--- config.mk ---
export PLATFORM = asap7
export DESIGN_NAME = cobs_axis_decoder
export DESIGN_NICKNAME = d
export VERILOG_FILES = /design/src/rtl/cobs_axis_decoder.sv
export SDC_FILE = /design/constraint.sdc
export NUM_CORES = 1
export LEC_CHECK = 0
export BUFFER_PORTS_ARGS = -buffer_cell BUFx3_ASAP7_75t_R
export CELL_PAD_IN_SITES_DETAIL_PLACEMENT = 1
export CELL_PAD_IN_SITES_GLOBAL_PLACEMENT = 2
export CORE_UTILIZATION = 41
export CORNER = BC
export DETAILED_ROUTE_END_ITERATION = 16
export PLACE_DENSITY_LB_ADDON = 0.1
export SLEW_MARGIN = 5
export SYNTH_ARGS = -nofsm -noshare
export SYNTH_HDL_FRONTEND = slang
export SYNTH_SLANG_ARGS = --single-unit
export TNS_END_PERCENT = 50
--- constraint.sdc ---
# times in ps, capacitances in fF
create_clock -name clk -period 520 [get_ports clk]
set_clock_uncertainty 5 [all_clocks]
set_input_delay 52 -clock clk [delete_from_list [all_inputs] [get_ports clk]]
set_output_delay 52 -clock clk [all_outputs]
set_load 2 [all_outputs]
--- src/rtl/cobs_axis_decoder.sv ---
// COBS stream decoder: 8-bit AXI-Stream in, 16-bit packed AXI-Stream out.
// A 0x00 byte delimits frames. tlast and tuser are attached when the frame ends.
module cobs_axis_decoder (
   input  logic        clk,
   input  logic        rst_n,
   input  logic [7:0]  s_axis_tdata,
   input  logic        s_axis_tvalid,
   output logic        s_axis_tready,
   output logic [15:0] m_axis_tdata,
   output logic [1:0]  m_axis_tkeep,
   output logic        m_axis_tvalid,
   input  logic        m_axis_tready,
   output logic        m_axis_tlast,
   output logic        m_axis_tuser,
   output logic        frame_err
);

   typedef enum logic [1:0] {HUNT, DATA, CODE} state_t;

   state_t      state, state_nxt;
   logic [7:0]  cnt, cnt_nxt;
   logic        last_max, last_max_nxt;
   logic [7:0]  low_byte;
   logic        low_valid;
   logic [15:0] stage_word;
   logic        stage_valid;
   logic        accept;
   logic        push;
   logic [7:0]  push_byte;
   logic        frame_end;
   logic        malformed;

   // At most one payload byte or one frame end per accepted byte, so a free
   // output register is enough to accept the next byte.
   assign s_axis_tready = rst_n && (!m_axis_tvalid || m_axis_tready);
   assign accept        = s_axis_tvalid && s_axis_tready;

   always_comb begin
      state_nxt    = state;
      cnt_nxt      = cnt;
      last_max_nxt = last_max;
      push         = 1'b0;
      push_byte    = s_axis_tdata;
      frame_end    = 1'b0;
      malformed    = 1'b0;
      if (accept) begin
         case (state)
            HUNT, CODE: begin
               if (s_axis_tdata == 8'h00) begin
                  state_nxt = HUNT;
                  frame_end = (state == CODE);
               end else begin
                  // The implied zero belongs to the previous block, not this code.
                  push         = (state == CODE) && !last_max;
                  push_byte    = 8'h00;
                  last_max_nxt = (s_axis_tdata == 8'hFF);
                  cnt_nxt      = s_axis_tdata - 8'd1;
                  state_nxt    = (s_axis_tdata == 8'h01) ? CODE : DATA;
               end
            end
            DATA: begin
               if (s_axis_tdata == 8'h00) begin
                  state_nxt = HUNT;
                  frame_end = 1'b1;
                  malformed = 1'b1;
                  cnt_nxt   = 8'd0;
               end else begin
                  push    = 1'b1;
                  cnt_nxt = cnt - 8'd1;
                  if (cnt == 8'd1) state_nxt = CODE;
               end
            end
            default: state_nxt = HUNT;
         endcase
      end
   end

   // A staged word is held back until the next payload byte or the frame end,
   // so the low byte and the staging register are never both occupied.
   always_ff @(posedge clk) begin
      if (!rst_n) begin
         state         <= HUNT;
         cnt           <= 8'd0;
         last_max      <= 1'b0;
         low_byte      <= 8'd0;
         low_valid     <= 1'b0;
         stage_word    <= 16'd0;
         stage_valid   <= 1'b0;
         m_axis_tvalid <= 1'b0;
         m_axis_tdata  <= 16'd0;
         m_axis_tkeep  <= 2'b00;
         m_axis_tlast  <= 1'b0;
         m_axis_tuser  <= 1'b0;
         frame_err     <= 1'b0;
      end else begin
         state     <= state_nxt;
         cnt       <= cnt_nxt;
         last_max  <= last_max_nxt;
         frame_err <= malformed;
         if (m_axis_tready) m_axis_tvalid <= 1'b0;
         if (push) begin
            if (low_valid) begin
               stage_word  <= {push_byte, low_byte};
               stage_valid <= 1'b1;
               low_valid   <= 1'b0;
            end else begin
               low_byte  <= push_byte;
               low_valid <= 1'b1;
               if (stage_valid) begin
                  m_axis_tvalid <= 1'b1;
                  m_axis_tdata  <= stage_word;
                  m_axis_tkeep  <= 2'b11;
                  m_axis_tlast  <= 1'b0;
                  m_axis_tuser  <= 1'b0;
                  stage_valid   <= 1'b0;
               end
            end
         end else if (frame_end) begin
            low_valid   <= 1'b0;
            stage_valid <= 1'b0;
            if (stage_valid) begin
               m_axis_tvalid <= 1'b1;
               m_axis_tdata  <= stage_word;
               m_axis_tkeep  <= 2'b11;
               m_axis_tlast  <= 1'b1;
               m_axis_tuser  <= malformed;
            end else if (low_valid) begin
               m_axis_tvalid <= 1'b1;
               m_axis_tdata  <= {8'h00, low_byte};
               m_axis_tkeep  <= 2'b01;
               m_axis_tlast  <= 1'b1;
               m_axis_tuser  <= malformed;
            end
         end
      end
   end

endmodule

# == After elaboration in Yosys (flattened, before gate mapping) ==
# Index checks and enable logic that the tools add are counted.
# classes
reduce_logical,17
muxes,55
n_eq_ne,10
addsub,2
bitwise,2
# ops
cell,count
2-to-1 mux 16 bit,6
2-to-1 mux 8 bit,5
2-to-1 mux 1 bit,30
2-to-1 mux 2 bit,10
equality test 8 x 1 -> 1 bit (second input constant),2
one-hot mux 8 bit (2 select lines),1
subtractor 8 x 1 -> 8 bit (second input constant),2
equality test 8 bit (second input constant),1
logical NOT 8 bit,1
!= test 2 bit (second input constant),3
!= test 3 bit (second input constant),2
AND reduction 2 bit,3
AND reduction 3 bit,2
one-hot mux 1 bit (2 select lines),2
one-hot mux 2 bit (2 select lines),1
AND reduction 4 bit,1
nonzero test 2 bit,2
logical AND 1 bit,3
equality test 2 x 1 -> 1 bit (second input constant),1
equality test 2 bit (second input constant),1
logical NOT 1 bit,2
logical NOT 2 bit,1
NOT 1 bit,2
OR reduction 2 bit,1
logical OR 1 bit,1
# totals
input_bits,12
reg_bits,59

# == Longest topological paths before layout ==
# Gate-level depths: netlist of run 1.
# depth
ltp_word,9
mapped_depth,7
ltp_nobuf,5

# == Least setup slack after synthesis of run 1 ==
# No wires, ideal clock.
# synth_path
path_type,in2reg
start,input s_axis_tdata[0]
end,register low_valid
t_arrival_ps,223.9
cell_stages,7
required_ps,503.3
setup_slack_ps,279.3
n_path_buf,2
cell_sequence,BUFx3 -> OR4x2 -> OA211x2 -> NAND3x1 -> BUFx6f -> OA21x2 -> NOR2x1
# synth_between
elab_chain_cells,5
elab_cells_between_ends,11
cone_classes,9 x mux; 2 x reduce/logical
# synth_rtl
element,line,source
from (decl),6,"input logic [7:0] s_axis_tdata,"
logical NOT 8 bit (*),"49, 62",
"2-to-1 mux 1 bit, on equally long branches","62, 49",
one-hot mux 1 bit (2 select lines),47,case (state)
2-to-1 mux 1 bit,46,if (accept) begin
2-to-1 mux 1 bit or nonzero test 2 bit (tied branches),--,
to (signal assigned),105,low_valid <= 1'b0;
to (signal assigned),108,low_valid <= 1'b1;
to (signal assigned),119,low_valid <= 1'b0;
to (decl),24,logic low_valid;
# Mark *: on every way between the ends. The rest lies on a longest branch, timed or not.
# A chain may end at the register's enable or synchronous reset.

# == Worst setup path in the final report of run 1 ==
# layout_path
start,input rst_n
end,register stage_word[13]
# layout_between
elab_chain_cells,4
elab_cells_between_ends,5
cone_classes,2 x mux; 3 x reduce/logical
# layout_rtl
element,line,source
from (decl),5,"input logic rst_n,"
logical AND 1 bit,35,assign s_axis_tready = rst_n && (!m_axis_tvalid || m_axis_tready);
logical AND 1 bit,36,assign accept = s_axis_tvalid && s_axis_tready;
2-to-1 mux 1 bit,46,
AND reduction 2 bit (no line),--,
to (signal assigned),103,"stage_word <= {push_byte, low_byte};"
to (decl),25,logic [15:0] stage_word;
# Parallel ways exist; a longest one is shown, timed or not.

==> reports/metrics.cfg, run 1 <==
[yosys]
syn_nets = 353
syn_inst = 341
yosysWarnings = 1
synth_area_per_cell_um2 = 0.127
ys_types = 28
synth_seq_cells = 59
ys_seq_area_share_pct = 39.8
netlist_area_um2 = 43.2

[sta]
finalSetupViolCount = 0
tns_ps = 0
min_period_ps = 287
maxSlewHeadroom_pct = 54.8
drv_slew = 0
max_clock_freq_mhz = 3490
min_period_over_period_pct = 55.1
finalHoldViolations = 0
worst_pin_slew_ps = 145
rsz0062_at_grt = false

[setup_path]
crit_start = rst_n
r2r_end = stage_word[13]$_SDFFE_PN0P_
start_kind = input port
r2r_start = m_axis_tvalid$_SDFF_PN0_
crit_type = input port to register
critPathArrivalTime_ps = 318
cp_max_fo = 56
critical_path_required_ps = 551
crit_end = stage_word[13]$_SDFFE_PN0P_
reg2reg_slack_ps = 258
cp-end-kind = register
reg2reg_depth = 5

[floorplan]
coreArea_um2 = 102
ioPinCount = 35
die-height_um = 12.3
start_util_pct = 42.4
die-area_um2 = 150
rows = 37
die_w_um = 12.3

[place]
portBuffers = 34
dp_hpwl_um = 569
finalWeightedCongestion = 0.510

[power_and_ir_drop]
vdd_drop_max_uv = 2140
leakage_nw = 32.8
total_power_mw = 0.376
powerDensity_nw_per_um2 = 7800

[clocking]
clock_sinks = 59
htreeDepth = 3
hold_buffers = 0
clkTransAtPathRegs_ps = 21
cts_buffer_depth = 2
cts_made_buffers = 9
post-cts-setup-buffers = 0
worstSkewPairLatency_ps = 44
cts_resized = 0
cts_tree = built
root_buffer = BUFx2

[cells_and_area]
drive_above_1_share_pct = 40.2
fin_nets = 376
final.fill_count = 672
antenna_cells = 0
syn2layout_area_growth_pct = 11.6

[job]
drv_cap = 0

[worst_hold_path]
hold_class = input port to register

[global_route]
grt_usage_pct = 6.94
grt_overflow = 0
grt_pass1_vias = 2840
grt_pass1_wl_um = 1340
grt_max_degree = 57

[detailed_routing]
wirelength_um = 828
drtPass1Iterations = 4
first_iter_violations = 109
detail_route.vias_per_cell = 6.86
wl_per_cell_um = 1.88
ant_nets = 0
via_count = 3017
route.detailed.drc = 0

[run_status]
status = complete, no violations

[registers in the layout (all words and copies together) (netlist names)]
register / flops
state: 2
last_max: 1
m_axis_tuser: 1
low_byte: 8
stage_word: 16
m_axis_tlast: 1
m_axis_tkeep: 2
cnt: 8
stage_valid: 1
frame_err: 1
m_axis_tdata: 16
low_valid: 1
m_axis_tvalid: 1
[synthesized netlist by cell type]
cell type	number	share of area [%]
DFFHQNx1	59	40
INVx1	49	5.0
OA211x2	46	12
NAND2x1	38	7.7
OA21x2	24	5.7
BUFx2	16	2.7
AO21x1	13	2.6
AND2x2	12	2.4
AO32x1	12	3.2
AND4x1	10	2.4
OR2x2	9	1.8
AOI21x1	7	1.9
AND3x1	6	1.2
OR3x1	6	1.2
XNOR2x2	6	2.2
BUFx3	4	0.81
NOR2x1	4	0.81
OAI21x1	4	1.1
NAND3x1	3	1.1
AND5x1	2	0.54
AO221x1	2	0.68
BUFx6f	2	0.68
OR5x1	2	0.54
AO21x2	1	0.24
AO22x1	1	0.30
OR4x1	1	0.24
OR4x2	1	0.27
XOR2x2	1	0.37
[worst min path at each step]
stage	startpoint	end	slack (ps)	cells after the start
finish	m_axis_tready	m_axis_tvalid$_SDFF_PN0_	23	3
global route	m_axis_tready	m_axis_tvalid$_SDFF_PN0_	19	3
CTS	m_axis_tready	m_axis_tvalid$_SDFF_PN0_	20	3
detailed placement	m_axis_tdata[7]$_SDFFE_PN0P_	m_axis_tdata[7]$_SDFFE_PN0P_	41	2
global placement	m_axis_tdata[3]$_SDFFE_PN0P_	m_axis_tdata[3]$_SDFFE_PN0P_	41	2
floorplan	cnt[7]$_SDFFE_PN0P_	cnt[7]$_SDFFE_PN0P_	40	2
[cells in the final DEF, fill, tap and decap left out, types with 9 or more instances in the layout]
cell and instances:
AO32x1 12, NAND2x1 38, BUFx2 9, INVx1 49, OA211x2 46, AND4x1 10
OR2x2 9, BUFx3 34, DFFHQNx1 59, AO21x1 13, AND2x2 12, OA21x2 24
[cell type report]
class                      instances  area, um^2  area share [%]
multi-input combinational        211        22.0            45.7
timing repair buffer              34        2.97            6.17
sequential                        59        17.2            35.7
inverter                          49        2.14            4.45
tap                               74        2.16            4.48
clock buffer                      13        1.68            3.48
[metrics by stage]
| stage | hold WS, ps | cell area, um^2 | cells | worst slack, ps | util [%] |
|---|---|---|---|---|---|
| after floorplan | 40.3 | 43.2 | 341 | 279 | - |
| after global placement | 40.9 | 46.5 | 427 | 186 | 45.6 |
| after detailed placement | 41.4 | 46.5 | 427 | 183 | 45.6 |
| after CTS | 20.4 | 48.2 | 440 | 236 | 47.3 |
| after global routing | 19.3 | 48.2 | 440 | 224 | 47.3 |
| final | 22.6 | 48.2 | 440 | 233 | 47.3 |
[cells by family after synthesis]
group                     count (synthesis)  synth area share (%)
AOI/OAI and AO/OA                       110                  28.2
and+or+nand+nor                          94                  20.3
DFF                                      59                  39.8
buffers and inverters                    71                  9.15
xor gates and xnor gates                  7                  2.60
[critical path: stages]
cell	delay, ps
BUFx3	34
OA211x2	61
OA211x2	40
NAND3x1	67
OR2x2	33
OA211x2	19
[per-layer routing]
layer  track usage [%]  wire, um
M2                16.4       384
M3                12.4       366
M4                2.41        55
M5                2.90        21
M6                   0         0
M7                   0         0
[power by group]
part	total (mW)	leakage, nW	internal [mW]	switching (mW)
clock network	0.141	1.39	0.0787	0.0619
registers	0.181	9.70	0.177	0.00452
logic	0.0537	21.8	0.0236	0.0300
Note: power is estimated with default switching activity, not from simulation.
==> inputs of run 2 (changes only) <==
- CORE_UTILIZATION: 41 -> 38
- clock period: 520 -> 300 ps (I/O delays scaled with it)
==> reports/metrics.cfg, run 2 (same netlist as run 1, synthesis figures left out) <==
[run_status]
status = complete, no violations

[global_route]
grt_pass1_vias = 2843  ; +0.11%
grt_overflow = 0  ; unchanged
grt_usage_pct = 6.58  ; -0.36 points
grt_max_degree = 56  ; -1.8%
grt_pass1_wl_um = 1370  ; +2.5%

[sta]
drv_slew = 0  ; unchanged
maxSlewHeadroom_pct = 63.6  ; +8.8 points
min_period_ps = 255
max_clock_freq_mhz = 3930
finalSetupViolCount = 0  ; unchanged
layout_setup_ws_ps = 45.4  ; -188 ps
rsz0062_at_grt = false
min_period_over_period_pct = 84.9
worst_pin_slew_ps = 117  ; -28.1 ps
worst_hold_slack_ps = 11.3  ; -11.2 ps
finalHoldViolations = 0  ; unchanged
tns_ps = 0  ; unchanged

[clocking]
root_buffer = BUFx2
cts_made_buffers = 9  ; unchanged
cts_tree = built
clkTransAtPathRegs_ps = 24  ; +2 ps
clock_sinks = 59  ; unchanged
cts_buffer_depth = 2  ; unchanged
post-cts-setup-buffers = 0  ; unchanged
worstSkewPairLatency_ps = 45  ; about the same
htreeDepth = 3  ; unchanged

[cells_and_area]
drive_above_1_share_pct = 41.3  ; +1.1 points
reg_top3 = m_axis_tdata x16, stage_word x16
layout_commonest_cell = DFFHQNx1
syn2layout_area_growth_pct = 12.0
antenna_cells = 0  ; unchanged
final.fill_count = 723  ; +7.6%
fin_nets = 380  ; +1.1%
layout_common_cells = DFFHQNx1, INVx1, OA211x2
final_util_pct = 43.4  ; -3.9 points

[detailed_routing]
drtPass1Iterations = 4  ; unchanged
m2_length_um = 402  ; +4.7%
first_iter_violations = 97  ; -11%
route.detailed.drc = 0  ; unchanged
ant_nets = 0  ; unchanged
route.m3.wl_um = 371  ; +1.4%
detail_route.vias_per_cell = 6.66  ; -2.9%
via_count = 3003  ; -0.46%
wl_m4_um = 46  ; -16%
wl_per_cell_um = 1.88  ; about the same
wirelength_um = 849  ; +2.5%

[worst_hold_path]
hold_class = input port to register
hold-path-cell-count = 4  ; +1

[setup_path]
critPathArrivalTime_ps = 288  ; -30 ps
cp-end-kind = register
cp_max_fo = 19  ; -66%
start_kind = register
critical_path_required_ps = 333  ; -218 ps
reg2reg_depth = 5  ; unchanged
crit_type = register to register

[place]
finalWeightedCongestion = 0.508  ; -0.31%
portBuffers = 34  ; unchanged
dp_hpwl_um = 598  ; +5.1%
post-place-ws_ps = 46.8  ; -136 ps

[floorplan]
start_util_pct = 38.7  ; -3.6 points
die-height_um = 12.7  ; +3.2%
die-area_um2 = 160  ; +6.6%
ioPinCount = 35  ; unchanged
die_w_um = 12.7  ; +3.2%
rows = 39  ; +5.4%
coreArea_um2 = 111  ; +9.3%

[job]
drv_cap = 0  ; unchanged

[power_and_ir_drop]
total_power_mw = 0.609  ; +62%
vdd_drop_max_uv = 3720  ; +74%
powerDensity_nw_per_um2 = 12600  ; +61%
leakage_nw = 32.8  ; -0.21%

run 2: cell types whose count changed in the layout (fill, tap and decap cells not counted):
cell / before / now
BUFx2: 9 / 12
BUFx3: 34 / 37
INVx3: 0 / 2
BUFx12: 2 / 1
BUFx24: 1 / 0
INVx5: 0 / 1
run 2: report_power, final:
| group | switching, mW | internal, mW | total (mW) |
|---|---|---|---|
| Clock | 0.116 | 0.0847 | 0.201 |
| Sequential | 0.00767 | 0.306 | 0.314 |
| Combinational | 0.0523 | 0.0418 | 0.0942 |
| Total | 0.176 | 0.433 | 0.609 |
run 2: area by class of cell:
| class | instances | area [um^2] | area share (%) |
|---|---|---|---|
| multi-input combinational | 211 | 22.0 | 45.6 |
| sequential | 59 | 17.2 | 35.6 |
| timing repair buffer | 38 | 3.31 | 6.84 |
| tap | 78 | 2.27 | 4.70 |
| inverter | 49 | 2.14 | 4.43 |
| clock buffer | 13 | 1.15 | 2.38 |
| clock inverter | 3 | 0.248 | 0.513 |
run 2: metrics by stage:
stage / instance area, um^2 / cells
6_report: 48.4 / 451
5_1_grt: 48.4 / 451
4_1_cts: 48.4 / 451
3_5_place_dp: 46.9 / 434
3_3_place_gp: 46.9 / 434
2_1_floorplan: 43.2 / 341
run 2: path summary, 6_finish.rpt:
check | from | to | slack (ps)
setup / recovery | state[0]$_SDFFE_PN0P_ | m_axis_tkeep[1]$_SDFFE_PN0P_ | 45
hold / removal | m_axis_tready | m_axis_tvalid$_SDFF_PN0_ | 11
setup reg to reg | state[0]$_SDFFE_PN0P_ | m_axis_tkeep[1]$_SDFFE_PN0P_ | 45
hold reg to reg | stage_word[1]$_SDFFE_PN0P_ | m_axis_tdata[1]$_SDFFE_PN0P_ | 41
run 2: critical path, cell delays in order, from the launching register on:
cell and delay, ps:
DFFHQNx1 49, INVx1 22, AO21x1 34, AO21x1 50, NAND2x1 47, OA211x2 30
run 2: repair_timing:
action / CTS / global route
gates resized for setup: 0 / 0
hold buffers: 1 / 0
endpoints found under the hold margin: 1 / 0
run 2: layer usage:
metal	share of wire [%]	vias up	GRT usage [%]
M7	0	-	0
M6	0	0	0
M5	3.3	0	3.02
M4	5.4	27	1.74
M3	44	107	11.5
M2	47	1624	16.2
M1	-	1245	-
==> inputs of run 3 (changes only) <==
- ABC_AREA: unset -> 1
- CORE_UTILIZATION: 38 -> 35
- clock period: 300 -> 230 ps (I/O delays scaled with it)
==> reports/metrics.cfg, run 3 <==
[run_status]
status = complete, no violations

[detailed_routing]
drtPass1Iterations = 3  ; -1
wirelength_um = 971  ; +14%
m2_length_um = 446  ; +11%
route.m3.wl_um = 438  ; +18%
detail_route.vias_per_cell = 5.91  ; -11%
route.detailed.drc = 0  ; unchanged
first_iter_violations = 55  ; -43%
wl_per_cell_um = 1.75  ; -7.2%
ant_nets = 0  ; unchanged
wl_m4_um = 56  ; +22%
via_count = 3287  ; +9.5%

[setup_path]
cp_max_fo = 8  ; -11
crit_type = register to register
critPathArrivalTime_ps = 250  ; -38 ps
cp-end-kind = register
critical_path_required_ps = 263  ; -70 ps
start_kind = register

[global_route]
grt_usage_pct = 6.62  ; +0.036 points
grt_pass1_wl_um = 1610  ; +17%
grt_max_degree = 29  ; -48%
grt_overflow = 0  ; unchanged
grt_pass1_vias = 3281  ; +15%

[cells_and_area]
drive_above_1_share_pct = 23.2  ; -18 points
syn2layout_area_growth_pct = 17.0
final_util_pct = 42.3  ; -1.1 points
multi_input_area_um2 = 28.2  ; +28%
antenna_cells = 0  ; unchanged
fin_nets = 477  ; +26%
layout_common_cells = NAND2x1, DFFHQNx1, INVx1
final_area_um2 = 58.3  ; +21%
layout_commonest_cell = NAND2x1
reg_top3 = m_axis_tdata x16, stage_word x16
register_area_um2 = 17.2  ; unchanged
final.fill_count = 917  ; +27%

[sta]
maxSlewHeadroom_pct = 77.2  ; +14 points
min_period_over_period_pct = 94.3  ; +9.4 points
min_period_ps = 217  ; -37.7 ps
drv_slew = 0  ; unchanged
tns_ps = 0  ; unchanged
finalHoldViolations = 0  ; unchanged
finalSetupViolCount = 0  ; unchanged
worst_pin_slew_ps = 73.0  ; -43.6 ps
max_clock_freq_mhz = 4610  ; +17%
worst_hold_slack_ps = 3.85  ; -7.49 ps
rsz0062_at_grt = false

[clocking]
clock_sinks = 59  ; unchanged
cts_buffer_depth = 2  ; unchanged
cts_made_buffers = 9  ; unchanged
htreeDepth = 3  ; unchanged
clkTransAtPathRegs_ps = 15  ; -9 ps
root_buffer = BUFx4
worstSkewPairLatency_ps = 46  ; about the same
cts_tree = built

[yosys]
syn_inst = 410  ; +20%
synth.most_common_cell = NAND2x1
synth_area_per_cell_um2 = 0.122  ; -4.0%
ys_types = 29  ; +3.6%
synthArstFlopShare_pct = 0  ; unchanged
yosys.area.top_type = DFFHQNx1
synthTopCellsByArea = DFFHQNx1, NAND2x1, AOI21x1
synth_top_area_share_pct = 34.5  ; -5.3 points
ys_seq_area_share_pct = 34.5  ; -5.3 points
netlist_area_um2 = 49.8  ; +15%
syn_nets = 422  ; +20%
ys.flop_type = DFFHQNx1
synth_commonest_cells = NAND2x1, DFFHQNx1, INVx1
yosysWarnings = 1  ; unchanged
synth_seq_cells = 59  ; unchanged

[power_and_ir_drop]
leakage_nw = 36.7  ; +12%
total_power_mw = 0.942  ; +55%
vdd_drop_max_uv = 5070  ; +36%
powerDensity_nw_per_um2 = 16100  ; +28%

[floorplan]
start_util_pct = 36.1  ; -2.6 points
rows = 43  ; +10%
die-height_um = 13.9  ; +10%
ioPinCount = 35  ; unchanged
die-area_um2 = 194  ; +21%
coreArea_um2 = 138  ; +24%
die_w_um = 13.9  ; +10%

[place]
portBuffers = 34  ; unchanged
finalWeightedCongestion = 0.547  ; +7.5%
dpl_cell_area_um2 = 55.7  ; +19%
dp_hpwl_um = 753  ; +26%

[job]
drv_cap = 0  ; unchanged

[worst_hold_path]
hold_class = input port to register

run 3: cell types whose count changed in the layout (fill, tap and decap cells not counted), moves of 19 or more:
cell     change
NAND2x1     +31
OA21x2      -19
NOR2x1      +40
OAI21x1     +20
AOI21x1     +40
OA211x2     -45
run 3: where the power goes:
| group | leakage, nW | switching (mW) | internal, mW | total (mW) |
|---|---|---|---|---|
| Clock | 1.78 | 0.152 | 0.224 | 0.376 |
| Sequential | 9.70 | 0.0112 | 0.401 | 0.412 |
| Combinational | 25.2 | 0.0927 | 0.0604 | 0.153 |
run 3: path summary, 6_finish.rpt:
| kind | end | start | slack [ps] | cells after the start |
|---|---|---|---|---|
| setup / recovery | m_axis_tdata[3]$_SDFFE_PN0P_ | m_axis_tvalid$_SDFF_PN0_ | 13 | 9 |
| hold / removal | m_axis_tvalid$_SDFF_PN0_ | m_axis_tready | 4 | 4 |
| hold reg to reg | stage_word[0]$_SDFFE_PN0P_ | low_byte[0]$_SDFFE_PN0P_ | 33 | 1 |
| setup reg to reg | m_axis_tdata[3]$_SDFFE_PN0P_ | m_axis_tvalid$_SDFF_PN0_ | 13 | 9 |
run 3: critical path: stages, from the launching register on:
cell and delay, ps:
DFFHQNx1 45, OAI21x1 20, NOR2x2 20, NAND2x2 20
NOR2x2 19, NAND2x2 15, NAND2x2 14, INVx2 22
NOR2x1 16, NOR2x1 9
run 3: logic make-up (layout without fill, tap and decap cells):
logic type	Yosys count	count (layout)	share of synthesized area (%)
AND/OR/NAND/NOR	156	156	30.6
flip-flops	59	59	34.5
XOR/XNOR	5	5	1.61
buffers and inverters	79	139	8.98
AO/OA/AOI/OAI	111	111	24.3
run 3: metrics by stage:
stage	setup WS, ps	instances
global placement	12.8	533
detailed placement	8.50	533
finish	13.1	556
CTS	8.67	556
floorplan	10.3	410
global route	0.441	556
run 3: repair_timing:
item,CTS,global route
gates resized for setup,0,1
hold buffers,7,0
setup buffers,0,0
hold endpoints to repair,12,0
setup endpoints to repair,0,6
run 3: metal layers:
layer  GRT usage [%]  vias to the layer above  part of all wire (%)
M5              2.68                        0                   3.1
M2              15.6                     1754                    46
M1                 -                     1410                     -
M3              12.1                       96                    45
M6                 0                        0                     0
M7                 0                        -                     0
M4              2.05                       27                   5.8
run 3: layout make-up:
type                       count  share of cell area, %
clock inverter                 2                  0.250
inverter                      62                   4.82
tap                           86                   4.30
timing repair buffer          61                   9.47
clock buffer                  14                   3.37
sequential                    59                   29.5
multi-input combinational    272                   48.3
